`config.mk`:
```
export PLATFORM = ihp-sg13g2
export DESIGN_NAME = stack_sequencer
export DESIGN_NICKNAME = d
export VERILOG_FILES = /design/src/rtl/stack_sequencer.sv
export SDC_FILE = /design/constraint.sdc
export NUM_CORES = 1
export LEC_CHECK = 0
export ABC_AREA = 1
export BUFFER_PORTS_ARGS = -buffer_cell sg13g2_buf_4
export CORE_MARGIN = 20
export CORE_UTILIZATION = 50
export DETAILED_ROUTE_END_ITERATION = 7
export GPL_TIMING_DRIVEN = 0
export PLACE_DENSITY = 0.75
export SLEW_MARGIN = 20
export SYNTH_ARGS = -nofsm -noshare
export SYNTH_HDL_FRONTEND = slang
export SYNTH_SLANG_ARGS = --single-unit
```
`constraint.sdc`:
```
create_clock -name clk -period 1.9 [get_ports clk]
set_input_delay 0.19 -clock clk [delete_from_list [all_inputs] [get_ports clk]]
set_output_delay 0.19 -clock clk [all_outputs]
set_load 0.05 [all_outputs]
```
`src/rtl/stack_sequencer.sv`:
```
// stack_sequencer: multi-register push/pop sequencer for a downward-growing stack.
//
// A start request latches a register-select mask, a direction and an initial
// stack pointer. Each selected register is then moved one slot at a time.
// Push takes the lowest set bit first, pre-decrements SP and writes.
// Pop takes the highest set bit first, reads at SP and then increments SP.
// Popping DISCARD_BIT only bumps SP and does not touch memory.
//
// State table
//   state  | meaning
//   IDLE   | waiting for start
//   SELECT | pick next register, or finish when nothing is pending
//   ACCESS | memory request outstanding, held until mem_ack
//   DONE   | one-cycle completion pulse
//
// Ports
//   clk, reset        clock, synchronous active-high reset
//   start/is_pop/mask/sp_in  sequence request (sampled in IDLE)
//   busy, done        status
//   sp_out            working stack pointer
//   reg_sel, reg_rdata, reg_wr, reg_wdata   register-file side
//   mem_req, mem_we, mem_addr, mem_wdata, mem_rdata, mem_ack   memory side
module stack_sequencer #(
  parameter int MASK_W      = 16,
  parameter int ADDR_W      = 16,
  parameter int DATA_W      = 16,
  parameter int SP_STEP     = 2,
  parameter int DISCARD_BIT = 5,
  localparam int SEL_W      = (MASK_W > 1) ? $clog2(MASK_W) : 1
) (
  input  logic              clk,
  input  logic              reset,
  input  logic              start,
  input  logic              is_pop,
  input  logic [MASK_W-1:0] mask,
  input  logic [ADDR_W-1:0] sp_in,
  output logic              busy,
  output logic              done,
  output logic [ADDR_W-1:0] sp_out,
  output logic [SEL_W-1:0]  reg_sel,
  input  logic [DATA_W-1:0] reg_rdata,
  output logic              reg_wr,
  output logic [DATA_W-1:0] reg_wdata,
  output logic              mem_req,
  output logic              mem_we,
  output logic [ADDR_W-1:0] mem_addr,
  output logic [DATA_W-1:0] mem_wdata,
  input  logic [DATA_W-1:0] mem_rdata,
  input  logic              mem_ack
);

  typedef enum logic [1:0] {
    S_IDLE   = 2'd0,
    S_SELECT = 2'd1,
    S_ACCESS = 2'd2,
    S_DONE   = 2'd3
  } state_e;

  localparam logic [ADDR_W-1:0] STEP = ADDR_W'(SP_STEP);
  localparam logic [MASK_W-1:0] ONE  = MASK_W'(1);

  state_e              state_q, state_d;
  logic [MASK_W-1:0]   mask_q, mask_d;
  logic                pop_q, pop_d;
  logic [ADDR_W-1:0]   sp_q, sp_d;
  logic [SEL_W-1:0]    sel_q, sel_d;
  logic                reg_wr_q, reg_wr_d;
  logic [DATA_W-1:0]   reg_wdata_q, reg_wdata_d;
  logic                mem_we_q, mem_we_d;
  logic [ADDR_W-1:0]   mem_addr_q, mem_addr_d;
  logic [DATA_W-1:0]   mem_wdata_q, mem_wdata_d;

  logic [SEL_W-1:0]    lo_idx, hi_idx, sel_idx;
  logic                discard;

  // Lowest and highest pending bit; the later loop assignment wins.
  always_comb begin
    lo_idx = '0;
    hi_idx = '0;
    for (int i = MASK_W - 1; i >= 0; i--) begin
      if (mask_q[i]) lo_idx = SEL_W'(i);
    end
    for (int i = 0; i < MASK_W; i++) begin
      if (mask_q[i]) hi_idx = SEL_W'(i);
    end
  end

  assign sel_idx = pop_q ? hi_idx : lo_idx;
  assign discard = pop_q && (DISCARD_BIT < MASK_W) && (sel_idx == SEL_W'(DISCARD_BIT));

  always_comb begin
    state_d     = state_q;
    mask_d      = mask_q;
    pop_d       = pop_q;
    sp_d        = sp_q;
    sel_d       = sel_q;
    reg_wr_d    = 1'b0;
    reg_wdata_d = reg_wdata_q;
    mem_we_d    = mem_we_q;
    mem_addr_d  = mem_addr_q;
    mem_wdata_d = mem_wdata_q;
    unique case (state_q)
      S_IDLE: begin
        if (start) begin
          pop_d   = is_pop;
          mask_d  = mask;
          sp_d    = sp_in;
          state_d = S_SELECT;
        end
      end
      S_SELECT: begin
        if (mask_q == '0) begin
          state_d = S_DONE;
        end else if (discard) begin
          sp_d   = sp_q + STEP;
          mask_d = mask_q & ~(ONE << sel_idx);
        end else begin
          sel_d   = sel_idx;
          state_d = S_ACCESS;
          if (pop_q) begin
            mem_we_d   = 1'b0;
            mem_addr_d = sp_q;
          end else begin
            sp_d        = sp_q - STEP;
            mem_we_d    = 1'b1;
            mem_addr_d  = sp_q - STEP;
            mem_wdata_d = reg_rdata;
          end
        end
      end
      S_ACCESS: begin
        if (mem_ack) begin
          mask_d  = mask_q & ~(ONE << sel_q);
          state_d = S_SELECT;
          if (pop_q) begin
            reg_wr_d    = 1'b1;
            reg_wdata_d = mem_rdata;
            sp_d        = sp_q + STEP;
          end
        end
      end
      S_DONE: state_d = S_IDLE;
      default: state_d = S_IDLE;
    endcase
  end

  always_ff @(posedge clk) begin
    if (reset) begin
      state_q     <= S_IDLE;
      mask_q      <= '0;
      pop_q       <= 1'b0;
      sp_q        <= '0;
      sel_q       <= '0;
      reg_wr_q    <= 1'b0;
      reg_wdata_q <= '0;
      mem_we_q    <= 1'b0;
      mem_addr_q  <= '0;
      mem_wdata_q <= '0;
    end else begin
      state_q     <= state_d;
      mask_q      <= mask_d;
      pop_q       <= pop_d;
      sp_q        <= sp_d;
      sel_q       <= sel_d;
      reg_wr_q    <= reg_wr_d;
      reg_wdata_q <= reg_wdata_d;
      mem_we_q    <= mem_we_d;
      mem_addr_q  <= mem_addr_d;
      mem_wdata_q <= mem_wdata_d;
    end
  end

  assign busy      = (state_q == S_SELECT) || (state_q == S_ACCESS);
  assign done      = (state_q == S_DONE);
  assign sp_out    = sp_q;
  // While a popped value is being written back, keep pointing at its register;
  // otherwise show the live selection so push data is valid during SELECT.
  assign reg_sel   = (state_q == S_SELECT && !reg_wr_q) ? sel_idx : sel_q;
  assign reg_wr    = reg_wr_q;
  assign reg_wdata = reg_wdata_q;
  assign mem_req   = (state_q == S_ACCESS);
  assign mem_we    = mem_we_q;
  assign mem_addr  = mem_addr_q;
  assign mem_wdata = mem_wdata_q;

endmodule

```
Word-level counts from Yosys, hierarchy flattened

Cells that the tools add are included.

Add/subtract/negate cells: 2
Eq/ne operators: 10
Shift operators: 2
Muxes and demuxes: 52
Bitwise logic cells: 9
Reductions and logical operators: 15

Operators by type and width:

| kind                    | number |
|---|---|
| $mux W16                | 10 |
| $mux W4                 | 32 |
| $pmux W16 S3            | 2 |
| $and A16 B16 Y16        | 2 |
| $not A16 Y16            | 2 |
| $shl A1 B4 Y16 const A  | 2 |
| $add A16 B2 Y16 const B | 1 |
| $logic_not A16 Y1       | 1 |
| $sub A16 B2 Y16 const B | 1 |
| $reduce_and A5 Y1       | 2 |
| $reduce_and A3 Y1       | 3 |
| $mux W2                 | 4 |
| $pmux W2 S4             | 1 |
| $ne A2 B2 Y1 const B    | 3 |
| $not A1 Y1              | 5 |
| $eq A2 B2 Y1 const B    | 2 |
| $eq A4 B3 Y1 const B    | 1 |
| $ne A2 B1 Y1 const B    | 2 |
| $reduce_and A4 Y1       | 1 |
| $mux W1                 | 3 |
| $ne A3 B3 Y1 const B    | 1 |
| $reduce_bool A3 Y1      | 1 |
| $reduce_or A3 Y1        | 1 |
| $eq A2 B1 Y1 const B    | 1 |
| other kinds (5)         | 6 |

Bits in registers: 89
Input port bits: 69
Output and inout bits: 73
Logic and storage cells: 100

Longest topological paths before layout

Gate-level depths: netlist (run 1).

Word-level depth: 23
Depth in mapped cells: 24
Mapped depth without buffers: 23

Worst setup path after synthesis (run 1)

OpenSTA, ideal clock, no wires.

Kind: register -> register
Start point: register sp_q[1], in the netlist sp_out[1]
End point: register sp_q[15], in the netlist sp_out[15]
Setup time: 0.119 ns
Data arrival time: 1.648 ns
Data required time: 1.781 ns
Setup slack: 0.133 ns
Cell stages (with the launch flop): 19
Path buffers: 0
Period minus slack after synthesis: 1.767 ns
Cells stage by stage: dfrbpq_1 -> nor2_2 -> nand2_2 -> nor2_2 -> nand2_2 -> nor2_2 -> nand2_2 -> nor2_2 -> nand2_2 -> nor2_2 -> nand2_2 -> nor2_2 -> nand2_2 -> nor2_2 -> nand2_2 -> xor2_1 -> o21ai_1 -> nor2_2 -> nor2_2

Longest elaborated chain between the ends: 5
Elaborated cells on any way between the ends: 8
Those cells by class: add/sub: 2; mux: 6

RTL lines:

| element                | RTL line | text |
|---|---|---|
| from (decl)            | 65       | `logic [ADDR_W-1:0] sp_q, sp_d;` |
| from (signal assigned) | 163      | `sp_q <= sp_d;` |
| $sub A16 B2 Y16        | 124      | `sp_d = sp_q - STEP;` |
| $mux W16               | 120      | `if (pop_q) begin` |
| $mux W16               | 114      | `end else if (discard) begin` |
| $mux W16               | 112      | `if (mask_q == '0) begin` |
| $pmux W16 S3 *         | 102      | `unique case (state_q)` |

Mark *: on every way between the ends. The rest lies on a longest branch, timed or not. The select of a mux whose other input is x is not followed.
A chain may end at the register's enable or synchronous reset.

Worst setup path after layout (run 1)

Start point: register mask_q[14]
End point: register mem_addr_q[8], in the netlist mem_addr[8]

Longest elaborated chain between the ends: 20
Elaborated cells on any way between the ends: 24
Those cells by class: eq/ne: 1; mux: 18; bitwise: 2; reduce/logical: 3

RTL lines:

| element                              | RTL line | text |
|---|---|---|
| from (decl)                          | 63       | `logic [MASK_W-1:0] mask_q, mask_d;` |
| from (signal assigned)               | 161      | `mask_q <= mask_d;` |
| $mux W4 (15 in series)               | 81       | `if (mask_q[i]) lo_idx = SEL_W'(i);` |
| $mux W4                              | 88       | `assign sel_idx = pop_q ? hi_idx : lo_idx;` |
| $eq A4 B3 Y1                         | 89       | `assign discard = pop_q && (DISCARD_BIT < MASK_W) && (sel_idx == SEL_W'(DISCARD_BIT));` |
| $logic_and A1 B1 Y1                  | 89       |  |
| $not A1 Y1 (no source line)          | -        |  |
| $reduce_and A3 Y1 (no source line) * | -        |  |
| to (signal assigned)                 | 168      | `mem_addr_q <= mem_addr_d;` |
| to (decl)                            | 70       | `logic [ADDR_W-1:0] mem_addr_q, mem_addr_d;` |

Mark *: on every way between the ends. The rest lies on a longest branch, timed or not.

==> impl_metrics.json, run 1 <==
{
  "cp_slowest_cell": "dfrbpq_2",
  "hold_path_class": "input pin to flop",
  "ys_ff_latch": 89,
  "area_growth_pct": 42.7,
  "finalCritPeriodShare": 0.943,
  "track_usage": 0.105,
  "cts_root_buf": "buf_8",
  "utilization": 0.738,
  "slowest_delay_ns": 0.20,
  "post_drt_wl_per_cell_um": 24.0,
  "core-area_mm2": 0.0201,
  "yosys.area.top_type": "dfrbpq_1",
  "rrSetupSlack_ns": 0.11,
  "ant_nets": 0,
  "max-vdd-ir-drop_v": 0.0314,
  "cpLargestDelayFamily": "simple AND/OR/NAND/NOR gates",
  "slew_violations": 0,
  "crit_arrival_ns": 1.96,
  "dpl_worst_slack_ns": -0.595,
  "path_common_cell": "nand2_2",
  "rows": 37,
  "startpoint": "mask_q[14]",
  "synth_top_area_frac": 0.418,
  "synth_ff_type": "dfrbpq_1",
  "maxCapViolCount": 0,
  "die_area_mm2": 0.0340,
  "cts_tree": "built",
  "path_class": "flop to flop",
  "synth_area_per_cell_um2": 13.1,
  "wl_mm": 27.0,
  "hold_ws_ns": 0.0928,
  "dpl.cell_count": 1065,
  "violations": "max-fanout violations",
  "fin_area_mm2": 0.0149,
  "gr-total-overflow": 0,
  "layout-drive-gt1-share": 0.264,
  "skew_ns": 0.0101,
  "syn_inst": 796,
  "cellLeakagePower_nw": 434,
  "endpoint": "mem_addr[8]",
  "numCtsBuffers": 17,
  "r2r_cells": 25,
  "gp_congestion": 0.542,
  "portBuffers": 140,
  "crit_buf_inv": 7,
  "placed_area_mm2": 0.0134,
  "synth_common_cells": "157 x nand2_1, 119 x nor2_1, 89 x dfrbpq_1, 76 x inv_1, 53 x o21ai_1",
  "grt_max_degree": 17,
  "final_cells": 1123,
  "grt_antenna_before_repair": 0,
  "fp.dieW_um": 184,
  "critPathMaxFanout": 8,
  "synthDistinctLibCells": 32,
  "setup_slack_ns": 0.109,
  "r2r_end": "mem_addr[8]",
  "drv_fanout": 1,
  "start_util": 0.518,
  "syn_area_mm2": 0.0104,
  "fmax_ghz": 0.558,
  "first_iter_violations": 362,
  "maxSlewHeadroom": 0.869,
  "nets": 1187,
  "first_pass_iters": 4,
  "finalCriticalPeriod_ns": 1.79,
  "first_global_vias": 5855,
  "finalSetupViolCount": 0,
  "clock_sinks": 89,
  "synth.most_common_cell": "nand2_1",
  "clkSlewWorstSetupHoldPaths_ns": 0.03,
  "status": "complete, but fails checks",
  "fin_setup_tns_ns": 0,
  "synth.yosys.seq_area_share": 0.418,
  "power_per_cell_area_mw_per_mm2": 481,
  "clk-insertion-delay-late_ns": 0.30,
  "htree_levels": 4,
  "synthTopCellsByArea": "dfrbpq_1 42%, nand2_1 11%, nor2_1 8.3%",
  "die_h_um": 184,
  "grt_first_pass_wirelength_mm": 39.9,
  "cp.depth": 25,
  "io_pins": 142,
  "via_per_inst": 5.37,
  "cts_max_path_buffers": 2,
  "vias": 6033,
  "n_fill_cell": 1003,
  "endpoint_kind": "flop",
  "reg2reg_from": "mask_q[14]",
  "hpwl_mm": 21.4,
  "ys_warn_count": 1,
  "crit_required_ns": 2.07,
  "finalPower_mw": 7.16,
  "rsz0062_at_grt": "true",
  "drc": 0,
  "antenna_cells": 0,
  "hold_viol": 0,
  "tightest_slew_ns": 0.328,
  "cp-start-kind": "flop",
  "n_tap_cell": 0
}
## power breakdown
group          switching (mW)  total, mW  internal (mW)
clock                   0.623       1.89           1.27
sequential              0.136       2.99           2.86
combinational            1.38       2.27          0.897
## worst min-delay path, stage by stage
cell and delay [ns]:
buf_4 0.06, o21ai_1 0.08, a21oi_1 0.03
## registers in the layout, indices dropped and copies added (netlist names)
| register | cells |
|---|---|
| sel_q | 4 |
| mem_we | 1 |
| mem_wdata | 16 |
| reg_wr | 1 |
| sp_out | 16 |
| pop_q | 1 |
| mask_q | 16 |
| state_q | 2 |
| reg_wdata | 16 |
| mem_addr | 16 |
## worst min path at each step
| stage | from | endpoint | slack, ns | cells after the start |
|---|---|---|---|---|
| floorplan | sel_q[2] | sel_q[2] | 0.31 | 2 |
| global placement | reg_wdata[15] | reg_wdata[15] | 0.28 | 2 |
| detailed placement | reg_wdata[6] | reg_wdata[6] | 0.28 | 2 |
| CTS | mem_rdata[10] | reg_wdata[10] | 0.07 | 3 |
| global route | mem_rdata[8] | reg_wdata[8] | 0.05 | 3 |
| finish | mem_rdata[8] | reg_wdata[8] | 0.09 | 3 |
## final cells by class
type / count / area [µm²] / share of cell area
sequential: 89 / 4370 / 0.294
clock buffer: 17 / 749 / 0.0504
buffer: 38 / 401 / 0.0270
multi-input combinational: 580 / 5250 / 0.353
clock inverter: 7 / 38.1 / 0.00256
timing repair buffer: 216 / 2870 / 0.193
inverter: 87 / 546 / 0.0367
tie: 89 / 646 / 0.0434
## metal layers
| layer | share of wire | track usage | up-vias | wire [µm] |
|---|---|---|---|---|
| Metal1 | - | - | 3144 | - |
| Metal3 | 0.41 | 0.153 | 232 | 10900 |
| Metal4 | 0.060 | 0.00294 | 7 | 1620 |
| Metal2 | 0.53 | 0.278 | 2650 | 14300 |
| Metal5 | 0.0022 | 0 | - | 60 |
## cell usage in the layout, fill, tap and decap left out
master,instances
nor3_2,10
a22oi_1,11
and2_1,1
nor2_2,22
dfrbpq_1,82
xnor2_1,22
a21oi_2,5
nor2_1,117
inv_4,6
xor2_1,4
inv_16,1
nand2b_2,10
nand2b_1,9
buf_16,19
nor4_1,3
nand2_2,39
nor2b_1,28
inv_2,6
nand4_1,5
o21ai_1,53
buf_8,14
buf_2,6
nand2_1,145
nand3_1,22
tiehi,89
nor2b_2,1
inv_1,81
a221oi_1,3
nor3_1,21
buf_1,82
buf_4,150
dfrbpq_2,7
a21o_1,1
a21oi_1,48
## kinds of logic (layout without fill, tap and decap cells)
group	count (synthesis)	count (layout)	synth area share
DFF	89	89	0.418
other	1	89	0.000696
AOI/OAI and AO/OA	121	121	0.110
buffers and inverters	126	365	0.0896
and+or+nand+nor	433	433	0.346
xor gates and xnor gates	26	26	0.0362
## what timing repair did
action | CTS | global route
resized for setup | 22 | 66
hold endpoints to repair | 0 | 0
hold buffers | 0 | 0
setup buffers | 12 | 23
pin swaps | 5 | 7
endpoints found under the setup margin | 70 | 64
Note: power is estimated with default switching activity, not from simulation.
==> inputs of run 2 (changes only) <==
- CELL_PAD_IN_SITES_DETAIL_PLACEMENT: not set -> 1
- CELL_PAD_IN_SITES_GLOBAL_PLACEMENT: not set -> 1
- CORE_UTILIZATION: 50 -> 42
- PLACE_DENSITY: 0.75 -> not set
- PLACE_DENSITY_LB_ADDON: not set -> 0.1
- REMOVE_ABC_BUFFERS: not set -> 1
==> run 2 against run 1 <==
  * The run ends with max-fanout violations, negative setup slack unresolved
  * Total power is 1.3% higher
  * Combinational power rose by 4%
  * First-iteration DRC count fell by 20%
  * Sequential share of layout area down 0.47 points
  * Utilization shrank 10 points
  * Global-route usage shrank 0.67 points
  * Hold slack gained 0.0037 ns
  * Critical endpoint is now mem_wdata[15]
  * Largest cell class unchanged
==> impl_metrics.json, run 2 (synthesis results as in run 1) <==
{
  "rows": 40,
  "n_fill_cell": 1679,
  "cts_hold_buffers": 0,
  "max-vdd-ir-drop_v": 0.0107,
  "grt_antenna_before_repair": 0,
  "via_per_inst": 5.31,
  "finalSetupViolCount": 16,
  "drc": 0,
  "core-area_mm2": 0.0237,
  "vias": 5976,
  "fp.dieW_um": 198,
  "n_tap_cell": 0,
  "hpwl_mm": 22.1,
  "regArea_mm2": 0.00437,
  "first_pass_iters": 4,
  "setup_slack_ns": -0.0377,
  "endpoint_kind": "flop",
  "layout-drive-gt1-share": 0.313,
  "grt_first_pass_wirelength_mm": 43.4,
  "drv_fanout": 1,
  "nets": 1190,
  "cp-start-kind": "flop",
  "critPathMaxFanout": 8,
  "portBuffers": 141,
  "path_class": "flop to flop",
  "hold_ws_ns": 0.0965,
  "hold_viol": 0,
  "die_area_mm2": 0.0390,
  "grt_max_degree": 17,
  "gp_congestion": 0.559,
  "layout_common_cells": "148 x buf_4, 109 x nand2_1, 104 x nor2_1, 89 x tiehi, 82 x dfrbpq_1",
  "first_global_vias": 6150,
  "clkSlewWorstSetupHoldPaths_ns": 0.03,
  "cts_tree": "built",
  "clk-insertion-delay-late_ns": 0.30,
  "htree_levels": 4,
  "area_growth_pct": 45.0,
  "cellLeakagePower_nw": 525,
  "clock_sinks": 89,
  "first_iter_violations": 291,
  "track_usage": 0.0980,
  "start_util": 0.439,
  "dpl_worst_slack_ns": -1.25,
  "maxSlewHeadroom": 0.858,
  "die_h_um": 198,
  "finalCritPeriodShare": 1.02,
  "cts_max_path_buffers": 2,
  "crit_arrival_ns": 2.12,
  "ant_nets": 0,
  "power_per_cell_area_mw_per_mm2": 480,
  "io_pins": 142,
  "skew_ns": 0.00232,
  "dpl.cell_count": 1048,
  "numCtsBuffers": 17,
  "wl_mm": 29.7,
  "slew_violations": 0,
  "final_cells": 1126,
  "finalPower_mw": 7.25,
  "post_drt_wl_per_cell_um": 26.4,
  "fmax_ghz": 0.516,
  "gr-total-overflow": 0,
  "final_common_cell": "buf_4",
  "status": "complete, but fails checks",
  "maxCapViolCount": 0,
  "cts_root_buf": "buf_8",
  "antenna_cells": 0,
  "violations": "max-fanout violations, negative setup slack",
  "tightest_slew_ns": 0.355,
  "finalCriticalPeriod_ns": 1.94,
  "multiInputGateArea_mm2": 0.00540,
  "crit_required_ns": 2.08,
  "hold_path_class": "input pin to flop",
  "rsz0062_at_grt": "true",
  "utilization": 0.637
}
==> run 2: cell type report <==
| class | count | area share |
|---|---|---|
| sequential | 89 | 0.289 |
| clock buffer | 17 | 0.0496 |
| clock inverter | 7 | 0.00252 |
| multi-input combinational | 580 | 0.357 |
| timing repair buffer | 257 | 0.222 |
| inverter | 87 | 0.0369 |
| tie | 89 | 0.0427 |
==> run 2: worst max-delay path, cell delays in order (launching register included) <==
cell and delay [ns]:
dfrbpq_2 0.20, nor2_2 0.07, nand2_2 0.06, nand2_2 0.03, nand2_2 0.05, nand2_2 0.04, nand2_2 0.05, nand2_2 0.04
nand2_2 0.05, nand2_2 0.04, nand2_2 0.04, nand2_2 0.03, nand2_2 0.06, nand2_2 0.04, nand2_2 0.06, buf_8 0.09
nand4_1 0.07, buf_2 0.12, buf_1 0.09, nand4_1 0.12, buf_2 0.14, buf_8 0.10, buf_16 0.09, nand2_2 0.03
nand2_2 0.05, nor2b_2 0.06
==> run 2: worst paths after layout <==
kind           startpoint       endpoint  slack [ns]  cells after the start
max             mask_q[5]  mem_wdata[15]       -0.04                     25
min          mem_rdata[8]   reg_wdata[8]         0.1                      3
max reg2reg     mask_q[5]  mem_wdata[15]       -0.04                     25
min reg2reg  reg_wdata[0]   reg_wdata[0]        0.29                      2
==> run 2: metal layers <==
layer   wire length [µm]  GRT usage
Metal4              1010    0.00353
Metal2             17200      0.265
Metal3             11500      0.139
Metal5                 0          0
==> run 2: power breakdown <==
part | switching (mW) | internal (mW) | total (mW)
Clock | 0.622 | 1.27 | 1.89
Combinational | 1.43 | 0.931 | 2.36
Sequential | 0.142 | 2.86 | 3.00
Total | 2.19 | 5.06 | 7.25
==> run 2: per-stage QoR <==
step	instance area (µm²)	setup TNS, ns
floorplan	10700	-22.45
global placement	12700	-81.47
detailed placement	13200	-61.61
CTS	14400	0
global route	15100	-5.82
finish	15100	-0.332
==> run 2: what timing repair did <==
action | in CTS | in global routing
pin swaps | 9 | 17
gates resized for setup | 63 | 102
setup buffers | 23 | 38
endpoints found under the setup margin | 72 | 74
hold endpoints to repair | 0 | 0
==> inputs of run 3 (changes only) <==
- CORE_ASPECT_RATIO: not set -> 0.6
==> run 3 against run 2 <==
  * The flow still finishes with violations (max-fanout violations, negative setup slack)
  * First-iteration DRC count fell by 11%
  * Via count increased by 0.25%
  * Sequential cell count stayed put
  * Worst setup slack worse by 0.028 ns
  * Combinational power about the same
  * Critical endpoint is now mem_wdata[4]
  * Largest cell class unchanged
  * Largest power group unchanged
==> impl_metrics.json, run 3 (synthesis results as in run 1) <==
{
  "layout_common_cells": "147 x buf_4, 132 x nand2_1, 101 x nor2_1, 89 x tiehi, 82 x inv_1",
  "ant_nets": 0,
  "grt_max_degree": 17,
  "rsz0062_at_grt": "true",
  "endpoint": "mem_wdata[4]",
  "clk-insertion-delay-late_ns": 0.30,
  "vias": 5991,
  "area_growth_pct": 45.2,
  "critPathMaxFanout": 8,
  "wl_mm": 30.7,
  "io_pins": 142,
  "path_class": "flop to flop",
  "gr-total-overflow": 0,
  "fp.dieW_um": 243,
  "hpwl_mm": 23.2,
  "hold_path_class": "input pin to flop",
  "cp_slowest_cell": "dfrbpq_2",
  "slew_violations": 0,
  "endpoint_kind": "flop",
  "via_per_inst": 5.34,
  "r2r_end": "mem_wdata[4]",
  "slowest_delay_ns": 0.20,
  "crit_required_ns": 2.08,
  "htree_levels": 4,
  "first_pass_iters": 4,
  "n_tap_cell": 0,
  "dpl.cell_count": 1047,
  "violations": "max-fanout violations, negative setup slack",
  "n_fill_cell": 1666,
  "cellLeakagePower_nw": 534,
  "gp_congestion": 0.524,
  "path_common_cell": "nand2_2",
  "maxSlewHeadroom": 0.871,
  "power_per_cell_area_mw_per_mm2": 482,
  "skew_ns": 0.00584,
  "layout-drive-gt1-share": 0.305,
  "cts_hold_buffers": 0,
  "drv_fanout": 1,
  "cpLargestDelayFamily": "simple AND/OR/NAND/NOR gates",
  "startpoint": "mask_q[2]",
  "finalCritPeriodShare": 1.03,
  "drc": 0,
  "clock_sinks": 89,
  "nets": 1186,
  "status": "complete, but fails checks",
  "crit_arrival_ns": 2.15,
  "maxCapViolCount": 0,
  "antenna_cells": 0,
  "multiInputGateArea_mm2": 0.00539,
  "setup_slack_ns": -0.0655,
  "post_drt_wl_per_cell_um": 27.4,
  "rrSetupSlack_ns": -0.07,
  "finalCriticalPeriod_ns": 1.97,
  "hold_viol": 0,
  "max-vdd-ir-drop_v": 0.0127,
  "dr_wl_metal4_um": 508,
  "cp-start-kind": "flop",
  "numCtsBuffers": 17,
  "first_iter_violations": 258,
  "fmax_ghz": 0.509,
  "finalPower_mw": 7.30,
  "track_usage": 0.101,
  "cts_root_buf": "buf_8",
  "final_cells": 1122,
  "portBuffers": 141,
  "rows": 31,
  "tightest_slew_ns": 0.324,
  "core-area_mm2": 0.0238,
  "metal2_length_mm": 16.2,
  "clkSlewWorstSetupHoldPaths_ns": 0.03,
  "die_area_mm2": 0.0394,
  "start_util": 0.438,
  "die_h_um": 162,
  "finalSetupViolCount": 17,
  "crit_buf_inv": 6,
  "cts_max_path_buffers": 2,
  "first_global_vias": 6320,
  "r2r_cells": 25,
  "cts_tree": "built",
  "regArea_mm2": 0.00437,
  "dr_wl_metal3_mm": 14.0,
  "cp.depth": 25,
  "reg2reg_from": "mask_q[2]",
  "final_common_cell": "buf_4",
  "utilization": 0.636,
  "grt_first_pass_wirelength_mm": 44.8,
  "grt_antenna_before_repair": 0
}
run 3: per-stage QoR:
stage / hold WS [ns] / TNS, ns / cell area, µm² / setup WS [ns]
after CTS: 0.0626 / -0.190 / 14500 / -0.0306
after global placement: 0.281 / -91.18 / 12700 / -1.65
after global routing: 0.0715 / -6.50 / 15100 / -0.159
after detailed placement: 0.282 / -61.98 / 13200 / -1.26
final: 0.0906 / -0.608 / 15100 / -0.0655
after floorplan: 0.243 / -22.45 / 10700 / -0.526
run 3: cell type report:
| type | count | share of cell area |
|---|---|---|
| Clock buffer | 17 | 0.0495 |
| Clock inverter | 7 | 0.00252 |
| Inverter | 87 | 0.0359 |
| Multi-Input combinational cell | 580 | 0.356 |
| Sequential cell | 89 | 0.289 |
| Tie cell | 89 | 0.0427 |
| Timing Repair Buffer | 253 | 0.225 |
run 3: metal layers:
layer | vias up | global-route usage | part of all wire
Metal4 | 6 | 0 | 0.017
Metal5 | - | 0 | 0.0019
Metal1 | 3141 | - | -
Metal2 | 2750 | 0.237 | 0.53
Metal3 | 94 | 0.172 | 0.46
run 3: what timing repair did:
item,in CTS,in global routing
resized for setup,79,80
gates cloned,0,0
pin swaps,10,7
setup endpoints to repair,72,74
setup buffers,36,21
run 3: worst min-delay path: cells and delay by family:
family	cells	cell delay, ns
buf+inv	1	0.06
compound gates	2	0.11
run 3: power by group:
part	total, mW	internal [mW]	switching, mW
Combinational	2.39	0.933	1.46
Sequential	3.00	2.86	0.144
Clock	1.91	1.27	0.637
Total	7.30	5.06	2.24
run 3: how the worst min path moves through the flow:
stage                      start      endpoint  slack [ns]  depth (start not counted)
finish              mem_rdata[0]  reg_wdata[0]        0.09                          3
global route        mem_rdata[0]  reg_wdata[0]        0.07                          3
CTS                 mem_rdata[2]  reg_wdata[2]        0.06                          3
detailed placement  reg_wdata[9]  reg_wdata[9]        0.28                          2
global placement    reg_wdata[7]  reg_wdata[7]        0.28                          2
floorplan                  reset        mem_we        0.24                          1
